File: src/rtl/cook_timer_pkg.sv
// cook_timer_pkg: shared definitions for the microwave cook timer.
//   state_e      - timer FSM states (IDLE=0, RUN=1, DONE=2)
//   bcd_time_t   - MM:SS cook time held as four BCD digits
//   bcd_dec()    - one-second decrement with the MM:SS borrow chain
package cook_timer_pkg;

  typedef enum logic [1:0] {
    ST_IDLE = 2'd0,
    ST_RUN  = 2'd1,
    ST_DONE = 2'd2
  } state_e;

  localparam logic [3:0] BCD_MAX_SEC_TENS = 4'd5;
  localparam logic [3:0] BCD_MAX          = 4'd9;

  typedef struct packed {
    logic [3:0] min_tens;
    logic [3:0] min_ones;
    logic [3:0] sec_tens;
    logic [3:0] sec_ones;
  } bcd_time_t;

  // A zero digit wraps to its maximum and borrows from the next digit up.
  // sec_tens only has to be non-zero to decrement, so keypad entries such
  // as 00:90 count down as 00:89 rather than being normalised.
  function automatic bcd_time_t bcd_dec(input bcd_time_t t);
    bcd_time_t r;
    r = t;
    if (t.sec_ones != 4'd0) begin
      r.sec_ones = t.sec_ones - 4'd1;
    end else begin
      r.sec_ones = BCD_MAX;
      if (t.sec_tens != 4'd0) begin
        r.sec_tens = t.sec_tens - 4'd1;
      end else begin
        r.sec_tens = BCD_MAX_SEC_TENS;
        if (t.min_ones != 4'd0) begin
          r.min_ones = t.min_ones - 4'd1;
        end else begin
          r.min_ones = BCD_MAX;
          r.min_tens = t.min_tens - 4'd1;
        end
      end
    end
    return r;
  endfunction

endpackage

File: src/rtl/cook_timer_if.sv
// cook_timer_if: keypad / magnetron / display signals of the cook timer.
//   master - keypad and magnetron_control side: drives clear_, mag_on,
//            digit_valid, digit; observes the digits, time_zero, timer_done
//   slave  - cook_timer side
interface cook_timer_if;
  logic       clear_;
  logic       mag_on;
  logic       digit_valid;
  logic [3:0] digit;
  logic [3:0] min_tens;
  logic [3:0] min_ones;
  logic [3:0] sec_tens;
  logic [3:0] sec_ones;
  logic       time_zero;
  logic       timer_done;

  modport master (
    output clear_, mag_on, digit_valid, digit,
    input  min_tens, min_ones, sec_tens, sec_ones, time_zero, timer_done
  );

  modport slave (
    input  clear_, mag_on, digit_valid, digit,
    output min_tens, min_ones, sec_tens, sec_ones, time_zero, timer_done
  );
endinterface

File: src/rtl/cook_timer_tick_prescaler.sv
// cook_timer_tick_prescaler: divides clk down to one tick per second.
//   clk    - system clock
//   reset_ - asynchronous active-low reset
//   en     - count enable; while low the count is held at 0
//   tick   - high for the cycle in which the count sits at TICKS_PER_SEC-1
// TICKS_PER_SEC must be at least 2.
module cook_timer_tick_prescaler #(
  parameter int TICKS_PER_SEC = 100,
  parameter int CNT_W         = $clog2(TICKS_PER_SEC)
) (
  input  logic clk,
  input  logic reset_,
  input  logic en,
  output logic tick
);

  localparam logic [CNT_W-1:0] CNT_MAX = CNT_W'(TICKS_PER_SEC - 1);

  logic [CNT_W-1:0] cnt;

  // Combinational so the owner acts on the same edge the count wraps,
  // giving the first tick exactly TICKS_PER_SEC cycles after en rises.
  assign tick = en && (cnt == CNT_MAX);

  always_ff @(posedge clk or negedge reset_) begin
    if (!reset_) begin
      cnt <= '0;
    end else if (!en || tick) begin
      cnt <= '0;
    end else begin
      cnt <= cnt + 1'b1;
    end
  end

endmodule

File: src/rtl/cook_timer.sv
// cook_timer: MM:SS cook time entry and countdown for the microwave.
//   clk    - system clock, rising edge
//   reset_ - asynchronous active-low reset
//   bus    - cook_timer_if.slave:
//              clear_ (active-low keypad clear), mag_on, digit_valid, digit
//              -> min_tens, min_ones, sec_tens, sec_ones (registered BCD),
//                 time_zero (combinational), timer_done (registered pulse)
// Digits shift in from the right while idle, count down once per second
// while the magnetron is on, and timer_done pulses once when time runs out.
module cook_timer
  import cook_timer_pkg::*;
#(
  parameter int TICKS_PER_SEC = 100,
  parameter int CNT_W         = $clog2(TICKS_PER_SEC)
) (
  input logic         clk,
  input logic         reset_,
  cook_timer_if.slave bus
);

  state_e    state;
  bcd_time_t cur;
  bcd_time_t cur_dec;
  logic      done_q;
  logic      time_zero;
  logic      run_en;
  logic      tick;

  assign time_zero = (cur == '0);
  assign cur_dec   = bcd_dec(cur);

  // The prescaler is gated by the same conditions that keep the FSM in
  // RUN, so a stop or a clear throws away the partial second on that edge.
  assign run_en = (state == ST_RUN) && bus.mag_on && bus.clear_;

  cook_timer_tick_prescaler #(
    .TICKS_PER_SEC (TICKS_PER_SEC),
    .CNT_W         (CNT_W)
  ) u_prescaler (
    .clk    (clk),
    .reset_ (reset_),
    .en     (run_en),
    .tick   (tick)
  );

  always_ff @(posedge clk or negedge reset_) begin
    if (!reset_) begin
      state  <= ST_IDLE;
      cur    <= '0;
      done_q <= 1'b0;
    end else if (!bus.clear_) begin
      state  <= ST_IDLE;
      cur    <= '0;
      done_q <= 1'b0;
    end else begin
      done_q <= 1'b0;
      case (state)
        ST_IDLE: begin
          if (bus.mag_on) begin
            // Starting with no time goes straight to DONE so the
            // magnetron is shut off again immediately.
            if (time_zero) begin
              state  <= ST_DONE;
              done_q <= 1'b1;
            end else begin
              state <= ST_RUN;
            end
          end else if (bus.digit_valid && (bus.digit <= BCD_MAX)) begin
            cur <= {cur.min_ones, cur.sec_tens, cur.sec_ones, bus.digit};
          end
        end
        ST_RUN: begin
          // Stopping pauses with the digits held; a coincident tick is lost.
          if (!bus.mag_on) begin
            state <= ST_IDLE;
          end else if (tick) begin
            cur <= cur_dec;
            if (cur_dec == '0) begin
              state  <= ST_DONE;
              done_q <= 1'b1;
            end
          end
        end
        ST_DONE: begin
          if (!bus.mag_on) begin
            state <= ST_IDLE;
          end
        end
        default: begin
          state <= ST_IDLE;
        end
      endcase
    end
  end

  assign bus.min_tens   = cur.min_tens;
  assign bus.min_ones   = cur.min_ones;
  assign bus.sec_tens   = cur.sec_tens;
  assign bus.sec_ones   = cur.sec_ones;
  assign bus.time_zero  = time_zero;
  assign bus.timer_done = done_q;

endmodule

File: src/flat_wrapper.sv
// flat-port wrapper written by rule: the top's interface ports become plain ports
module cook_timer_flat import cook_timer_pkg::*;
#(
  parameter int TICKS_PER_SEC = 100,
  parameter int CNT_W         = $clog2(TICKS_PER_SEC)
)
  (clk, reset_, bus_clear_, bus_mag_on, bus_digit_valid, bus_digit, bus_min_tens, bus_min_ones, bus_sec_tens, bus_sec_ones, bus_time_zero, bus_timer_done);
  cook_timer_if bus_i ();
  input logic clk;
  input logic reset_;
  input wire logic [$bits(bus_i.clear_)-1:0] bus_clear_;
  input wire logic [$bits(bus_i.mag_on)-1:0] bus_mag_on;
  input wire logic [$bits(bus_i.digit_valid)-1:0] bus_digit_valid;
  input wire logic [$bits(bus_i.digit)-1:0] bus_digit;
  output wire logic [$bits(bus_i.min_tens)-1:0] bus_min_tens;
  output wire logic [$bits(bus_i.min_ones)-1:0] bus_min_ones;
  output wire logic [$bits(bus_i.sec_tens)-1:0] bus_sec_tens;
  output wire logic [$bits(bus_i.sec_ones)-1:0] bus_sec_ones;
  output wire logic [$bits(bus_i.time_zero)-1:0] bus_time_zero;
  output wire logic [$bits(bus_i.timer_done)-1:0] bus_timer_done;
  assign bus_i.clear_ = bus_clear_;
  assign bus_i.mag_on = bus_mag_on;
  assign bus_i.digit_valid = bus_digit_valid;
  assign bus_i.digit = bus_digit;
  assign bus_min_tens = bus_i.min_tens;
  assign bus_min_ones = bus_i.min_ones;
  assign bus_sec_tens = bus_i.sec_tens;
  assign bus_sec_ones = bus_i.sec_ones;
  assign bus_time_zero = bus_i.time_zero;
  assign bus_timer_done = bus_i.timer_done;
  cook_timer #(.TICKS_PER_SEC(TICKS_PER_SEC), .CNT_W(CNT_W)) u_core (.clk(clk), .reset_(reset_), .bus(bus_i));
endmodule
File: config.mk
export PLATFORM = asap7
export DESIGN_NAME = cook_timer_flat
export DESIGN_NICKNAME = d
export VERILOG_FILES = /design/src/rtl/cook_timer_pkg.sv /design/src/rtl/cook_timer_if.sv /design/src/rtl/cook_timer_tick_prescaler.sv /design/src/rtl/cook_timer.sv /design/src/flat_wrapper.sv
export SDC_FILE = /design/constraint.sdc
export NUM_CORES = 1
export LEC_CHECK = 0
export BUFFER_PORTS_ARGS = -buffer_cell BUFx2_ASAP7_75t_R
export CAP_MARGIN = 20
export CORE_MARGIN = 1
export CORE_UTILIZATION = 53
export CORNER = BC
export DETAILED_ROUTE_END_ITERATION = 6
export PLACE_DENSITY = 0.78
export SLEW_MARGIN = 5
export SYNTH_ARGS = -nofsm -noshare
export SYNTH_HDL_FRONTEND = slang
export SYNTH_SLANG_ARGS = --single-unit
File: constraint.sdc
# times in ps, capacitances in fF
create_clock -name clk -period 190 [get_ports clk]
set_input_delay 19 -clock clk [delete_from_list [all_inputs] [get_ports clk]]
set_output_delay 19 -clock clk [all_outputs]
set_load 5 [all_outputs]
# == After elaboration in Yosys (flattened, before gate mapping) ==
# Index checks and enable logic that the tools add are counted.
# Widths: inputs -> output; s select.
# classes
add_sub_neg,5
n_lt_le_gt_ge,1
eq_ne,12
n_mux,28
n_reduce_logical,14
# op_table
cell,n
$mux 16,5
$logic_not 16->1,2
$pmux 16 s2,1
$mux 4,4
$sub 4x1->4 const B,4
$ne 3x3->1 const B,5
$mux 2,7
$mux 12,1
$reduce_bool 4->1,3
$mux 8,1
$ne 4x4->1 const B,2
$add 7x1->7 const B,1
$eq 7x7->1 const B,1
$mux 7,1
$mux 1,6
$pmux 2 s3,1
$reduce_and 5->1,1
$le 4x4->1 const B,1
$logic_and 1x1->1,4
$reduce_and 4->1,1
$ne 3x1->1 const B,1
$ne 3x2->1 const B,1
$eq 2x1->1 const B,1
$eq 2x2->1 const B,1
other kinds (4),4
# totals
reg_bits,26
inputBits,9
out_inout_bits,18
word_cells,67

# == Longest topological paths before layout ==
# Gate-level depths: netlist (run 1).
# logic_depth
depth_word,10
depth_mapped,7
mapped_depth_nobuf,5

# == Cells and area by module ==
# A second synthesis (run 1) with hierarchy kept.
# hier_totals
hier_cells,214
hier_area_um2,28.285
# modules_own_cells
module,n_inst,cells_each,area_per_inst_um2,seq_area_each_um2
cook_timer,1,180,22.380,7.203
cook_timer_tick_prescaler,1,34,5.905,2.654

# == Worst setup path after synthesis (run 1) ==
# OpenSTA, ideal clock, no wires.
# synth_timing
path_kind,register to register
startpoint,register u_core.cur (netlist bit u_core.bus.min_ones[2])
endpoint,register u_core.state[1]
setup_time_ps,14.8
t_arrival_ps,182.0
required_ps,175.2
slack_ps,-6.8
stages_incl_launch_ff,8
path_buffers,2
period_less_slack_ps,196.8
cell_sequence,DFFASRHQNx1 > BUFx6f > AND3x1 > AND5x1 > AND4x1 > BUFx6f > AO221x1 > OA211x2
# synth_via
word_cells_on_any_way,14
cone_classes,add/sub (1); eq/ne (1); mux (8); reduce/logical (4)
# synth_lines
element,line,source
start: declaration,cook_timer.sv:22,bcd_time_t cur;
start signal: assignment,cook_timer.sv:69,"cur <= {cur.min_ones, cur.sec_tens, cur.sec_ones, bus.digit};"
start signal: assignment,cook_timer.sv:77,cur <= cur_dec;
$logic_not 16->1,cook_timer.sv:29,assign time_zero = (cur == '0);
via bus_time_zero,flat_wrapper.sv:19,output wire logic [$bits(bus_i.time_zero)-1:0] bus_time_zero;
$mux 2,cook_timer.sv:62,if (time_zero) begin
$mux 2,cook_timer.sv:59,if (bus.mag_on) begin
$pmux 2 s3,cook_timer.sv:57,case (state)
$mux 2,cook_timer.sv:51,end else if (!bus.clear_) begin
end signal: assignment,cook_timer.sv:52,state <= ST_IDLE;
end signal: assignment,cook_timer.sv:63,state <= ST_DONE;
end signal: assignment,cook_timer.sv:66,state <= ST_RUN;
end: declaration,cook_timer.sv:21,state_e state;
# The timed path passes the listed nets, and every way through them passes these cells. The select of a mux whose other input is x is not followed.
# A chain may end at the register's enable or synchronous reset.

# == Final worst setup path (run 1) ==
# layout_timing
startpoint,register u_core.cur (netlist bit u_core.bus.min_tens[0])
endpoint,output port bus_time_zero
# layout_via
elab_chain_cells,1
# layout_rtl
element,line
$logic_not 16->1,cook_timer.sv:29
end: declaration,flat_wrapper.sv:19
# No other way between the ends.

==> flow_summary.rst, run 1 <==
.. list-table::
   :header-rows: 1

   * - Metric
     - Value
   * - Run status
     - finished with violations
   * - Violated checks
     - negative setup slack
   * - CTS tree
     - done
   * - Capture instance of the worst register-to-register path
     - u_core.bus.timer_done
   * - Primary FF master, synth
     - DFFASRHQNx1_ASAP7_75t_R
   * - Total power
     - 1.99 mW
   * - Critical Path Source Type
     - register
   * - Crit path capture type
     - output pin
   * - Period minus WS final
     - 201 ps
   * - Worst voltage drop across the vdd grid
     - 10.9 mV
   * - Synth warnings
     - 1
   * - Fraction of final layout cells with drive strength greater than 1
     - 0.446
   * - Unrepaired setup endpoints after global routing
     - yes
   * - Worst slew margin relative to its limit
     - 0.732
   * - Clock input transition at the sequential cells of the worst setup and hold paths
     - 34 ps
   * - Vias in the first global route
     - 2166
   * - Global-route usage over all layers
     - 0.0934
   * - Final-stage net count
     - 317
   * - Worst-margin pin slew
     - 85.9 ps
   * - Pleak
     - 22.2 nW
   * - Most numerous cell types in the synthesized netlist
     - DFFASRHQNx1_ASAP7_75t_R (26), INVx1_ASAP7_75t_R (25), AND3x1_ASAP7_75t_R (17)
   * - Count of port buffers added during placement
     - 26
   * - Die area
     - 87.2 µm²
   * - Die boundary height
     - 9.34 µm
   * - Post-synth top area share
     - 0.345
   * - Top area cells in the synthesized netlist
     - DFFASRHQNx1_ASAP7_75t_R (35%), AND3x1_ASAP7_75t_R (5.2%), AO21x1_ASAP7_75t_R (4.9%)
   * - Final setup fails
     - 6
   * - Hold/Removal Path Class
     - in -> reg
   * - Area leader, netlist
     - DFFASRHQNx1_ASAP7_75t_R
   * - Aggregate global routing overflow
     - 0
   * - Ys async rst share
     - 1.00
   * - Data required time of the critical path
     - 171 ps
   * - Count of mapped cells out of synthesis
     - 213
   * - Worst-case reg-to-reg path depth
     - 6
   * - CTS sink cnt
     - 26
   * - Layout area overhead
     - 32.7%
   * - Number of rows created at floorplan
     - 26
   * - Clock network latency to the later pin of the worst-skew pair
     - 38 ps
   * - Pre-Repair DR Iteration Count
     - 3
   * - Total vias in the final route
     - 2529
   * - Final Hold Violating Endpoints
     - 0
   * - Effective utilization at floorplan
     - 0.558
   * - Maximum fanout along the worst path
     - 2
   * - Final Wtd Congestion
     - 0.565
   * - Count of pins over their slew limit
     - 0
   * - Placed cell areas
     - 34.6 µm²
   * - P per Cell Area
     - 52600 mW/mm²
   * - Buffer cell driving the clock tree root
     - BUFx2_ASAP7_75t_R
   * - Largest net degree at the start of global routing
     - 27
   * - Post-route worst setup slack
     - -11.3 ps
   * - H-tree depth
     - 1
   * - Final non-filler cell total
     - 359
   * - N_diodes
     - 0
   * - Achievable clock frequency
     - 4.97 GHz
   * - End point of the critical path
     - bus_time_zero
   * - Fraction of the cycle the final worst path needs
     - 1.06
   * - End-of-flow core utilization
     - 0.740
   * - Violation count after the first detailed-routing iteration
     - 83
   * - Most repeated cell in the gate-level netlist after synthesis
     - DFFASRHQNx1_ASAP7_75t_R
   * - Core region area
     - 51.2 µm²
   * - Deepest clock path buffer count
     - 2
   * - Number of violations of the max-capacitance limit
     - 0
   * - Start point of the critical path
     - u_core.bus.min_tens[0]
   * - Startpoint of the worst-slack reg-to-reg timing path
     - u_core.bus.sec_ones[0]
   * - Post-route standard cell area excluding fillers
     - 37.8 µm²
   * - Clock Skew
     - 4.14 ps
   * - Crit path DAT
     - 182 ps
   * - Number of storage elements in the synthesis netlist
     - 26
   * - Post-Synthesis Cell Area
     - 28.5 µm²
   * - Number of routed nets with antenna violations
     - 0
   * - Half-perimeter wire length after placement
     - 469 µm
   * - Sequential cell area fraction in the yosys report
     - 0.345
   * - Wire length of the first global-routing pass
     - 1.06 mm
   * - Dpl cells
     - 334
   * - Number of buffers added by the clock tree synthesis step
     - 3
   * - Final-layout fill cell count
     - 270
   * - Final hold slack
     - 1.78 ps
   * - Post-Synthesis Mean Instance Area
     - 0.134 µm²
   * - Type of the setup path with the least slack
     - reg -> out
   * - Setup slack after placement
     - -1.80 ps
   * - DRC violations left
     - 0
   * - Vias per std cell
     - 7.04
   * - Number of top-level pins
     - 27
   * - Die Width
     - 9.34 µm
   * - Register-to-register setup slack
     - -7 ps
   * - Unique cell type count in the Yosys netlist
     - 34
   * - Total Neg Setup Slack
     - -26.8 ps
   * - Overall routed net length
     - 672 µm
   * - Wire length per cell
     - 1.87 µm
[cells by family after synthesis]
logic type      count (synthesis)  synth area share
compound gates                 58             0.241
xor+xnor                        6            0.0337
buf+inv                        43             0.108
flops                          26             0.345
other cells                     1           0.00153
simple gates                   79             0.271
[power breakdown]
part	internal (mW)	leakage (nW)	switching, mW	total (mW)
combinational	0.797	19.2	0.758	1.56
clock	0.0455	0.283	0.0644	0.110
sequential	0.257	2.70	0.0694	0.326
total	1.10	22.2	0.892	1.99
[sequential cells by signal (all words and copies together) (netlist names)]
name                    count
u_core.bus.min_ones         4
u_core.bus.min_tens         4
u_core.bus.sec_ones         4
u_core.bus.sec_tens         4
u_core.bus.timer_done       1
u_core.state                2
u_core.u_prescaler.cnt      7
[layer usage]
| metal | part of all wire | wire [µm] | global-route usage | up-vias |
|---|---|---|---|---|
| M1 | - | - | - | 932 |
| M2 | 0.35 | 235 | 0.228 | 1357 |
| M3 | 0.49 | 331 | 0.186 | 226 |
| M4 | 0.14 | 94 | 0.0244 | 14 |
| M5 | 0.016 | 11 | 0.0152 | 0 |
| M6 | 0 | 0 | 0 | 0 |
| M7 | 0 | 0 | 0 | - |
[what timing repair did]
action                                  4_1_cts  5_1_grt
endpoints found under the setup margin        7       15
hold buffers                                  1        1
hold endpoints to repair                     26        6
resized for setup                            11        9
gates cloned                                  0        0
pin swaps                                     4       17
setup buffers                                 8       12
[worst min-delay path by stage]
stage               start                        end  slack (ps)  cells past startpoint
2_1_floorplan      reset_     u_core.bus.min_ones[0]           2                      0
3_3_place_gp       reset_     u_core.bus.sec_ones[2]          35                      1
6_report       bus_clear_     u_core.bus.sec_ones[3]           2                      2
5_1_grt        bus_clear_     u_core.bus.sec_ones[3]           2                      2
4_1_cts            reset_  u_core.u_prescaler.cnt[1]           1                      2
3_5_place_dp       reset_     u_core.bus.sec_ones[1]          34                      1
[layout make-up]
class                   count  area (µm²)  area share
flip-flops and latches     26        9.86       0.260
clock buffers               4       0.394      0.0104
well taps                  52        1.52      0.0401
repair buffers             83        7.48       0.198
inverters                  25        1.09      0.0289
tie cells                  26        1.14      0.0300
multi-input cells         143        16.4       0.433
[cells in the final DEF, fill, tap and decap left out, types with 2 or more instances in the layout]
master / Yosys / layout
XNOR2x2_ASAP7_75t_R: 3 / 3
BUFx6f_ASAP7_75t_R: 6 / 10
AO221x1_ASAP7_75t_R: 2 / 2
NAND3x1_ASAP7_75t_R: 2 / 2
AO32x1_ASAP7_75t_R: 7 / 7
XOR2x2_ASAP7_75t_R: 3 / 3
DFFASRHQNx1_ASAP7_75t_R: 26 / 26
AOI21x1_ASAP7_75t_R: 4 / 4
NAND2x1_ASAP7_75t_R: 7 / 6
BUFx3_ASAP7_75t_R: 1 / 45
AND5x2_ASAP7_75t_R: 1 / 5
OAI22x1_ASAP7_75t_R: 7 / 7
AND4x1_ASAP7_75t_R: 4 / 3
OR3x1_ASAP7_75t_R: 15 / 14
AO21x1_ASAP7_75t_R: 16 / 16
NOR2x1_ASAP7_75t_R: 7 / 7
BUFx2_ASAP7_75t_R: 6 / 30
AND5x1_ASAP7_75t_R: 6 / 2
OA31x2_ASAP7_75t_R: 2 / 2
INVx1_ASAP7_75t_R: 25 / 25
AND2x2_ASAP7_75t_R: 10 / 10
TIEHIx1_ASAP7_75t_R: 1 / 26
OA211x2_ASAP7_75t_R: 5 / 5
AND3x1_ASAP7_75t_R: 17 / 15
AND3x2_ASAP7_75t_R: 0 / 2
OA21x2_ASAP7_75t_R: 7 / 7
AND4x2_ASAP7_75t_R: 7 / 8
OR4x1_ASAP7_75t_R: 2 / 2
OAI21x1_ASAP7_75t_R: 5 / 5
[worst max-delay path, cell delays in order, from the launching register on]
cell,delay (ps)
DFFASRHQNx1_ASAP7_75t_R,49
AND3x1_ASAP7_75t_R,23
AND5x1_ASAP7_75t_R,27
AND4x2_ASAP7_75t_R,29
BUFx6f_ASAP7_75t_R,15
Power figures use the tool's default switching activity.
==> inputs of run 2 (changes only) <==
CTS_BUF_LIST = BUFx16f_ASAP7_75t_R   (was not set)
==> run 2 against run 1 <==
Against the previous run: the flow still finishes with violations (negative setup slack); worst setup slack gained 7.5 ps; design area down 1.6%; combinational power decreased by 7%; hold slack worse by 0.85 ps; core utilization fell by 1.2 points; clock skew shrank 2.2 ps; final cell count down 3.1%; via count down 0.63%; maximum frequency up 3.9%; register-to-register slack better by 3 ps; count of clock-buffer cells in the layout decreased by 1; critical path type unchanged.
==> flow_summary.rst, run 2 (same netlist as run 1, synthesis figures left out) <==
.. list-table::
   :header-rows: 1

   * - Metric
     - Value
   * - Die boundary height
     - 9.34 µm
   * - Overall routed net length
     - 673 µm
   * - Final Hold Violating Endpoints
     - 0
   * - Clock network latency to the later pin of the worst-skew pair
     - 30 ps
   * - Data required time of the critical path
     - 171 ps
   * - Violated checks
     - negative setup slack
   * - Number of top-level pins
     - 27
   * - Total M4 wirelength after detailed routing
     - 92 µm
   * - Number of violations of the max-capacitance limit
     - 0
   * - Busiest layer in global routing
     - M2
   * - Dpl cells
     - 334
   * - Pre-Repair DR Iteration Count
     - 4
   * - Effective utilization at floorplan
     - 0.558
   * - Worst-margin pin slew
     - 87.6 ps
   * - Vias per std cell
     - 7.22
   * - CTS sink cnt
     - 26
   * - Type of the setup path with the least slack
     - reg -> out
   * - CTS tree
     - done
   * - M3 Resource Use GR
     - 0.183
   * - P per Cell Area
     - 53900 mW/mm²
   * - Crit path DAT
     - 175 ps
   * - Global Route M4 Usage
     - 0.0220
   * - Crit path capture type
     - output pin
   * - Vias in the first global route
     - 2163
   * - Final hold slack
     - 0.927 ps
   * - Core region area
     - 51.2 µm²
   * - Largest net degree at the start of global routing
     - 27
   * - Hold buffer count at cts
     - 0
   * - Final non-filler cell total
     - 348
   * - Hold/Removal Path Class
     - in -> async
   * - Post-route worst setup slack
     - -3.84 ps
   * - H-tree depth
     - 1
   * - DRC violations left
     - 0
   * - Final-stage net count
     - 306
   * - Count of port buffers added during placement
     - 26
   * - Deepest clock path buffer count
     - 2
   * - Final Wtd Congestion
     - 0.565
   * - Achievable clock frequency
     - 5.16 GHz
   * - Maximum fanout along the worst path
     - 3
   * - Unrepaired setup endpoints after global routing
     - yes
   * - Wire length of the first global-routing pass
     - 1.02 mm
   * - M2 routed wirelength after detailed routing
     - 228 µm
   * - Violation count after the first detailed-routing iteration
     - 143
   * - Fraction of final layout cells with drive strength greater than 1
     - 0.419
   * - Wire length per cell
     - 1.93 µm
   * - Number of buffers added by the clock tree synthesis step
     - 3
   * - Final setup fails
     - 3
   * - Total vias in the final route
     - 2513
   * - Die Width
     - 9.34 µm
   * - Layout area overhead
     - 30.6%
   * - Global routing M2 resource utilization
     - 0.210
   * - Register bank with the most flops
     - u_core.u_prescaler.cnt
   * - Commonest non-fill, non-tap cells in the layout
     - BUFx3_ASAP7_75t_R (40), DFFASRHQNx1_ASAP7_75t_R (26), TIEHIx1_ASAP7_75t_R (26)
   * - Total power
     - 2.01 mW
   * - Pleak
     - 21.7 nW
   * - Buffer cell driving the clock tree root
     - BUFx16f_ASAP7_75t_R
   * - Max reg flops
     - 7
   * - Die area
     - 87.2 µm²
   * - M3 Wirelength
     - 336 µm
   * - Critical Path Source Type
     - register
   * - Worst voltage drop across the vdd grid
     - 13.0 mV
   * - N_diodes
     - 0
   * - Most common cell after layout, fill and taps aside
     - BUFx3_ASAP7_75t_R
   * - Count of pins over their slew limit
     - 0
   * - Global-route usage over all layers
     - 0.0896
   * - Clock input transition at the sequential cells of the worst setup and hold paths
     - 10 ps
   * - Fraction of the cycle the final worst path needs
     - 1.02
   * - Period minus WS final
     - 194 ps
   * - Run status
     - finished with violations
   * - Clock Skew
     - 1.91 ps
   * - End-of-flow core utilization
     - 0.728
   * - Half-perimeter wire length after placement
     - 469 µm
   * - Worst slew margin relative to its limit
     - 0.726
   * - Number of rows created at floorplan
     - 26
   * - Number of routed nets with antenna violations
     - 0
   * - Aggregate global routing overflow
     - 0
[run 2: cell types whose count changed in the layout (fill, tap and decap cells not counted), moves of 2 or more]
cell and change:
BUFx3_ASAP7_75t_R -5, INVx2_ASAP7_75t_R +2, BUFx6f_ASAP7_75t_R -4, BUFx16f_ASAP7_75t_R +3, BUFx2_ASAP7_75t_R -5
[run 2: timing repair]
item                                   4_1_cts  5_1_grt
setup buffers                                4        5
pin swaps                                    3        8
setup endpoints to repair                    4        9
gates resized for setup                      4        6
cloned                                       0        1
endpoints found under the hold margin        0        0
[run 2: path summary, 6_finish.rpt]
path / start / endpoint / slack, ps / cells after the start
max: u_core.bus.min_ones[2] / bus_time_zero / -4 / 4
min: reset_ / u_core.bus.sec_ones[2] / 0.9 / 1
max reg2reg: u_core.bus.min_ones[2] / u_core.state[1] / -3 / 6
min reg2reg: u_core.bus.min_ones[0] / u_core.bus.min_ones[0] / 50 / 1
max in group asynchronous: reset_ / u_core.u_prescaler.cnt[5] / 168 / 1
min in group clk: bus_clear_ / u_core.bus.sec_ones[3] / 13 / 2
[run 2: cell type report]
| class | count | area, µm² |
|---|---|---|
| Clock buffer | 3 | 0.962 |
| Multi-Input combinational cell | 144 | 16.4 |
| Inverter | 25 | 1.11 |
| Sequential cell | 26 | 9.86 |
| Fill cell | 248 | 13.9 |
| Clock inverter | 1 | 0.0583 |
| Tap cell | 52 | 1.52 |
| Tie cell | 26 | 1.14 |
| Timing Repair Buffer | 71 | 6.20 |
[run 2: layer usage]
metal	vias to the layer above	share of wire
M7	-	0
M6	0	0
M5	0	0.021
M4	19	0.14
M3	226	0.50
M2	1354	0.34
M1	914	-
[run 2: worst max-delay path, cell delays in order, from the launching register on]
cell                     delay [ps]
DFFASRHQNx1_ASAP7_75t_R          47
AND3x1_ASAP7_75t_R               22
AND5x1_ASAP7_75t_R               27
AND4x2_ASAP7_75t_R               32
BUFx6f_ASAP7_75t_R               16
[run 2: where the power goes]
group	total [mW]	switching (mW)	internal, mW
Clock	0.224	0.0777	0.146
Sequential	0.339	0.0793	0.260
Combinational	1.45	0.731	0.715
Total	2.01	0.888	1.12
[run 2: stage by stage]
| step | setup TNS [ps] | setup slack (ps) | cell area, µm² |
|---|---|---|---|
| 2_1_floorplan | -3.80 | -3.80 | 29.8 |
| 3_3_place_gp | 0 | 0.918 | 34.6 |
| 3_5_place_dp | -1.80 | -1.80 | 34.6 |
| 4_1_cts | -4.06 | -2.80 | 36.1 |
| 5_1_grt | -14.0 | -5.71 | 37.3 |
| 6_report | -7.51 | -3.84 | 37.3 |
==> inputs of run 3 (changes only) <==
CELL_PAD_IN_SITES_DETAIL_PLACEMENT = 0   (was not set)
CELL_PAD_IN_SITES_GLOBAL_PLACEMENT = 1   (was not set)
CORE_UTILIZATION = 42   (was 53)
PLACE_DENSITY = not set   (was 0.78)
PLACE_DENSITY_LB_ADDON = 0.1   (was not set)
SETUP_SLACK_MARGIN = 20.0   (was not set)
==> run 3 against run 2 <==
Against the previous run: the flow still finishes with violations (negative setup slack); clock power grew 3%; sequential cell count is the same; sequential power shrank 2%; maximum frequency shrank 2.1%; via count grew 2.3%; register-to-register slack gained 9 ps; hold slack gained 1.0 ps; design area grew 7.1%; combinational power grew 7%; final cell count grew 8.6%; wire length grew 7.1%; critical path depth is the same; critical endpoint unchanged; highest routed layer unchanged.
==> flow_summary.rst, run 3 (same netlist as run 1, synthesis figures left out) <==
.. list-table::
   :header-rows: 1

   * - Metric
     - Value
   * - CTS tree
     - done
   * - Most common cell after layout, fill and taps aside
     - BUFx3_ASAP7_75t_R
   * - DRC violations left
     - 0
   * - Total vias in the final route
     - 2572
   * - Data required time of the critical path
     - 171 ps
   * - Effective utilization at floorplan
     - 0.429
   * - Largest net degree at the start of global routing
     - 27
   * - Max reg flops
     - 7
   * - Number of top-level pins
     - 27
   * - Layout area overhead
     - 39.9%
   * - Die Width
     - 10.2 µm
   * - Final non-filler cell total
     - 378
   * - Unrepaired setup endpoints after global routing
     - yes
   * - Crit path capture type
     - output pin
   * - H-tree depth
     - 1
   * - Pleak
     - 25.2 nW
   * - Vias in the first global route
     - 2221
   * - Storage cell area
     - 9.86 µm²
   * - Worst-margin pin slew
     - 87.5 ps
   * - Worst voltage drop across the vdd grid
     - 11.7 mV
   * - Violated checks
     - negative setup slack
   * - Global-route usage over all layers
     - 0.0875
   * - Count of port buffers added during placement
     - 26
   * - Final Wtd Congestion
     - 0.509
   * - Vias per std cell
     - 6.80
   * - Final setup fails
     - 1
   * - Period minus WS final
     - 198 ps
   * - Number of routed nets with antenna violations
     - 0
   * - Buffer cell driving the clock tree root
     - BUFx16f_ASAP7_75t_R
   * - Final Hold Violating Endpoints
     - 0
   * - Register-to-register setup slack
     - 6 ps
   * - Half-perimeter wire length after placement
     - 494 µm
   * - Aggregate global routing overflow
     - 0
   * - Maximum fanout along the worst path
     - 5
   * - Commonest non-fill, non-tap cells in the layout
     - BUFx3_ASAP7_75t_R (53), DFFASRHQNx1_ASAP7_75t_R (26), TIEHIx1_ASAP7_75t_R (26)
   * - Area of combinational cells with multiple inputs
     - 16.3 µm²
   * - Number of buffers added by the clock tree synthesis step
     - 3
   * - Final hold slack
     - 1.96 ps
   * - Clock network latency to the later pin of the worst-skew pair
     - 30 ps
   * - Achievable clock frequency
     - 5.05 GHz
   * - Deepest clock path buffer count
     - 2
   * - Critical Path Source Type
     - register
   * - Post-route worst setup slack
     - -7.93 ps
   * - Wire length per cell
     - 1.91 µm
   * - Number of violations of the max-capacitance limit
     - 0
   * - Wire length of the first global-routing pass
     - 1.12 mm
   * - Dpl cells
     - 349
   * - Core region area
     - 66.5 µm²
   * - Violation count after the first detailed-routing iteration
     - 33
   * - Setup slack after placement
     - 2.55 ps
   * - Clock input transition at the sequential cells of the worst setup and hold paths
     - 11 ps
   * - Crit path DAT
     - 179 ps
   * - Total power
     - 2.11 mW
   * - Final-stage net count
     - 328
   * - Worst slew margin relative to its limit
     - 0.727
   * - Pre-Repair DR Iteration Count
     - 3
   * - Fraction of the cycle the final worst path needs
     - 1.04
   * - End-of-flow core utilization
     - 0.600
   * - Overall routed net length
     - 721 µm
   * - Fraction of final layout cells with drive strength greater than 1
     - 0.475
   * - Clock Skew
     - 1.97 ps
   * - Count of pins over their slew limit
     - 0
   * - Die boundary height
     - 10.2 µm
   * - Die area
     - 105 µm²
   * - Hold buffer count at cts
     - 0
   * - CTS sink cnt
     - 26
   * - Run status
     - finished with violations
   * - P per Cell Area
     - 52800 mW/mm²
   * - Type of the setup path with the least slack
     - reg -> out
   * - Hold/Removal Path Class
     - in -> async
   * - Number of rows created at floorplan
     - 30
   * - Register bank with the most flops
     - u_core.u_prescaler.cnt
   * - N_diodes
     - 0
   * - Final-layout fill cell count
     - 384
==> run 3: path summary, 6_finish.rpt <==
kind	cells past startpoint	end	from
max in group asynchronous	1	u_core.bus.min_tens[3]	reset_
worst max-delay path	4	bus_time_zero	u_core.bus.min_ones[2]
min in group clk	3	u_core.bus.sec_ones[3]	bus_digit[3]
worst min register to register	2	u_core.u_prescaler.cnt[6]	u_core.u_prescaler.cnt[6]
worst min-delay path	1	u_core.u_prescaler.cnt[3]	reset_
worst max register to register	5	u_core.state[1]	u_core.bus.min_ones[2]
==> run 3: timing repair <==
action                     4_1_cts  5_1_grt
hold endpoints to repair         0        0
setup endpoints to repair       21       23
pin swaps                       23       11
setup buffers                   17        5
gates cloned                     3        0
resized for setup               24        7
==> run 3: worst max-delay path, stage by stage, from the launching register on <==
cell                     delay (ps)
DFFASRHQNx1_ASAP7_75t_R          47
AND3x1_ASAP7_75t_R               22
AND5x1_ASAP7_75t_R               27
AND4x2_ASAP7_75t_R               33
BUFx6f_ASAP7_75t_R               17
==> run 3: per-layer routing <==
layer	wire, µm	GRT usage	up-vias
M5	16	0.0217	0
M4	76	0.0248	19
M1	-	-	958
M6	0	0	0
M3	338	0.163	157
M7	0	0	-
M2	289	0.218	1438
==> run 3: power breakdown <==
part | leakage (nW) | switching, mW | internal [mW] | total (mW)
Sequential | 2.70 | 0.0714 | 0.259 | 0.331
Clock | 1.03 | 0.0842 | 0.147 | 0.231
Combinational | 21.5 | 0.751 | 0.794 | 1.55
Total | 25.2 | 0.907 | 1.20 | 2.11
==> run 3: per-stage QoR <==
stage,instance area (µm²),TNS [ps]
after floorplan,30.1,-3.71
after global placement,35.5,0
after detailed placement,35.5,0
after CTS,39.1,-5.99
after global routing,39.9,-9.85
final,39.9,-7.93
==> run 3: cell type report <==
class,count,area share
sequential,26,0.247
clock inverter,1,0.00183
multi-input combinational,144,0.409
timing repair buffer,93,0.217
clock buffer,3,0.0241
tie,26,0.0285
tap,60,0.0438
inverter,25,0.0289
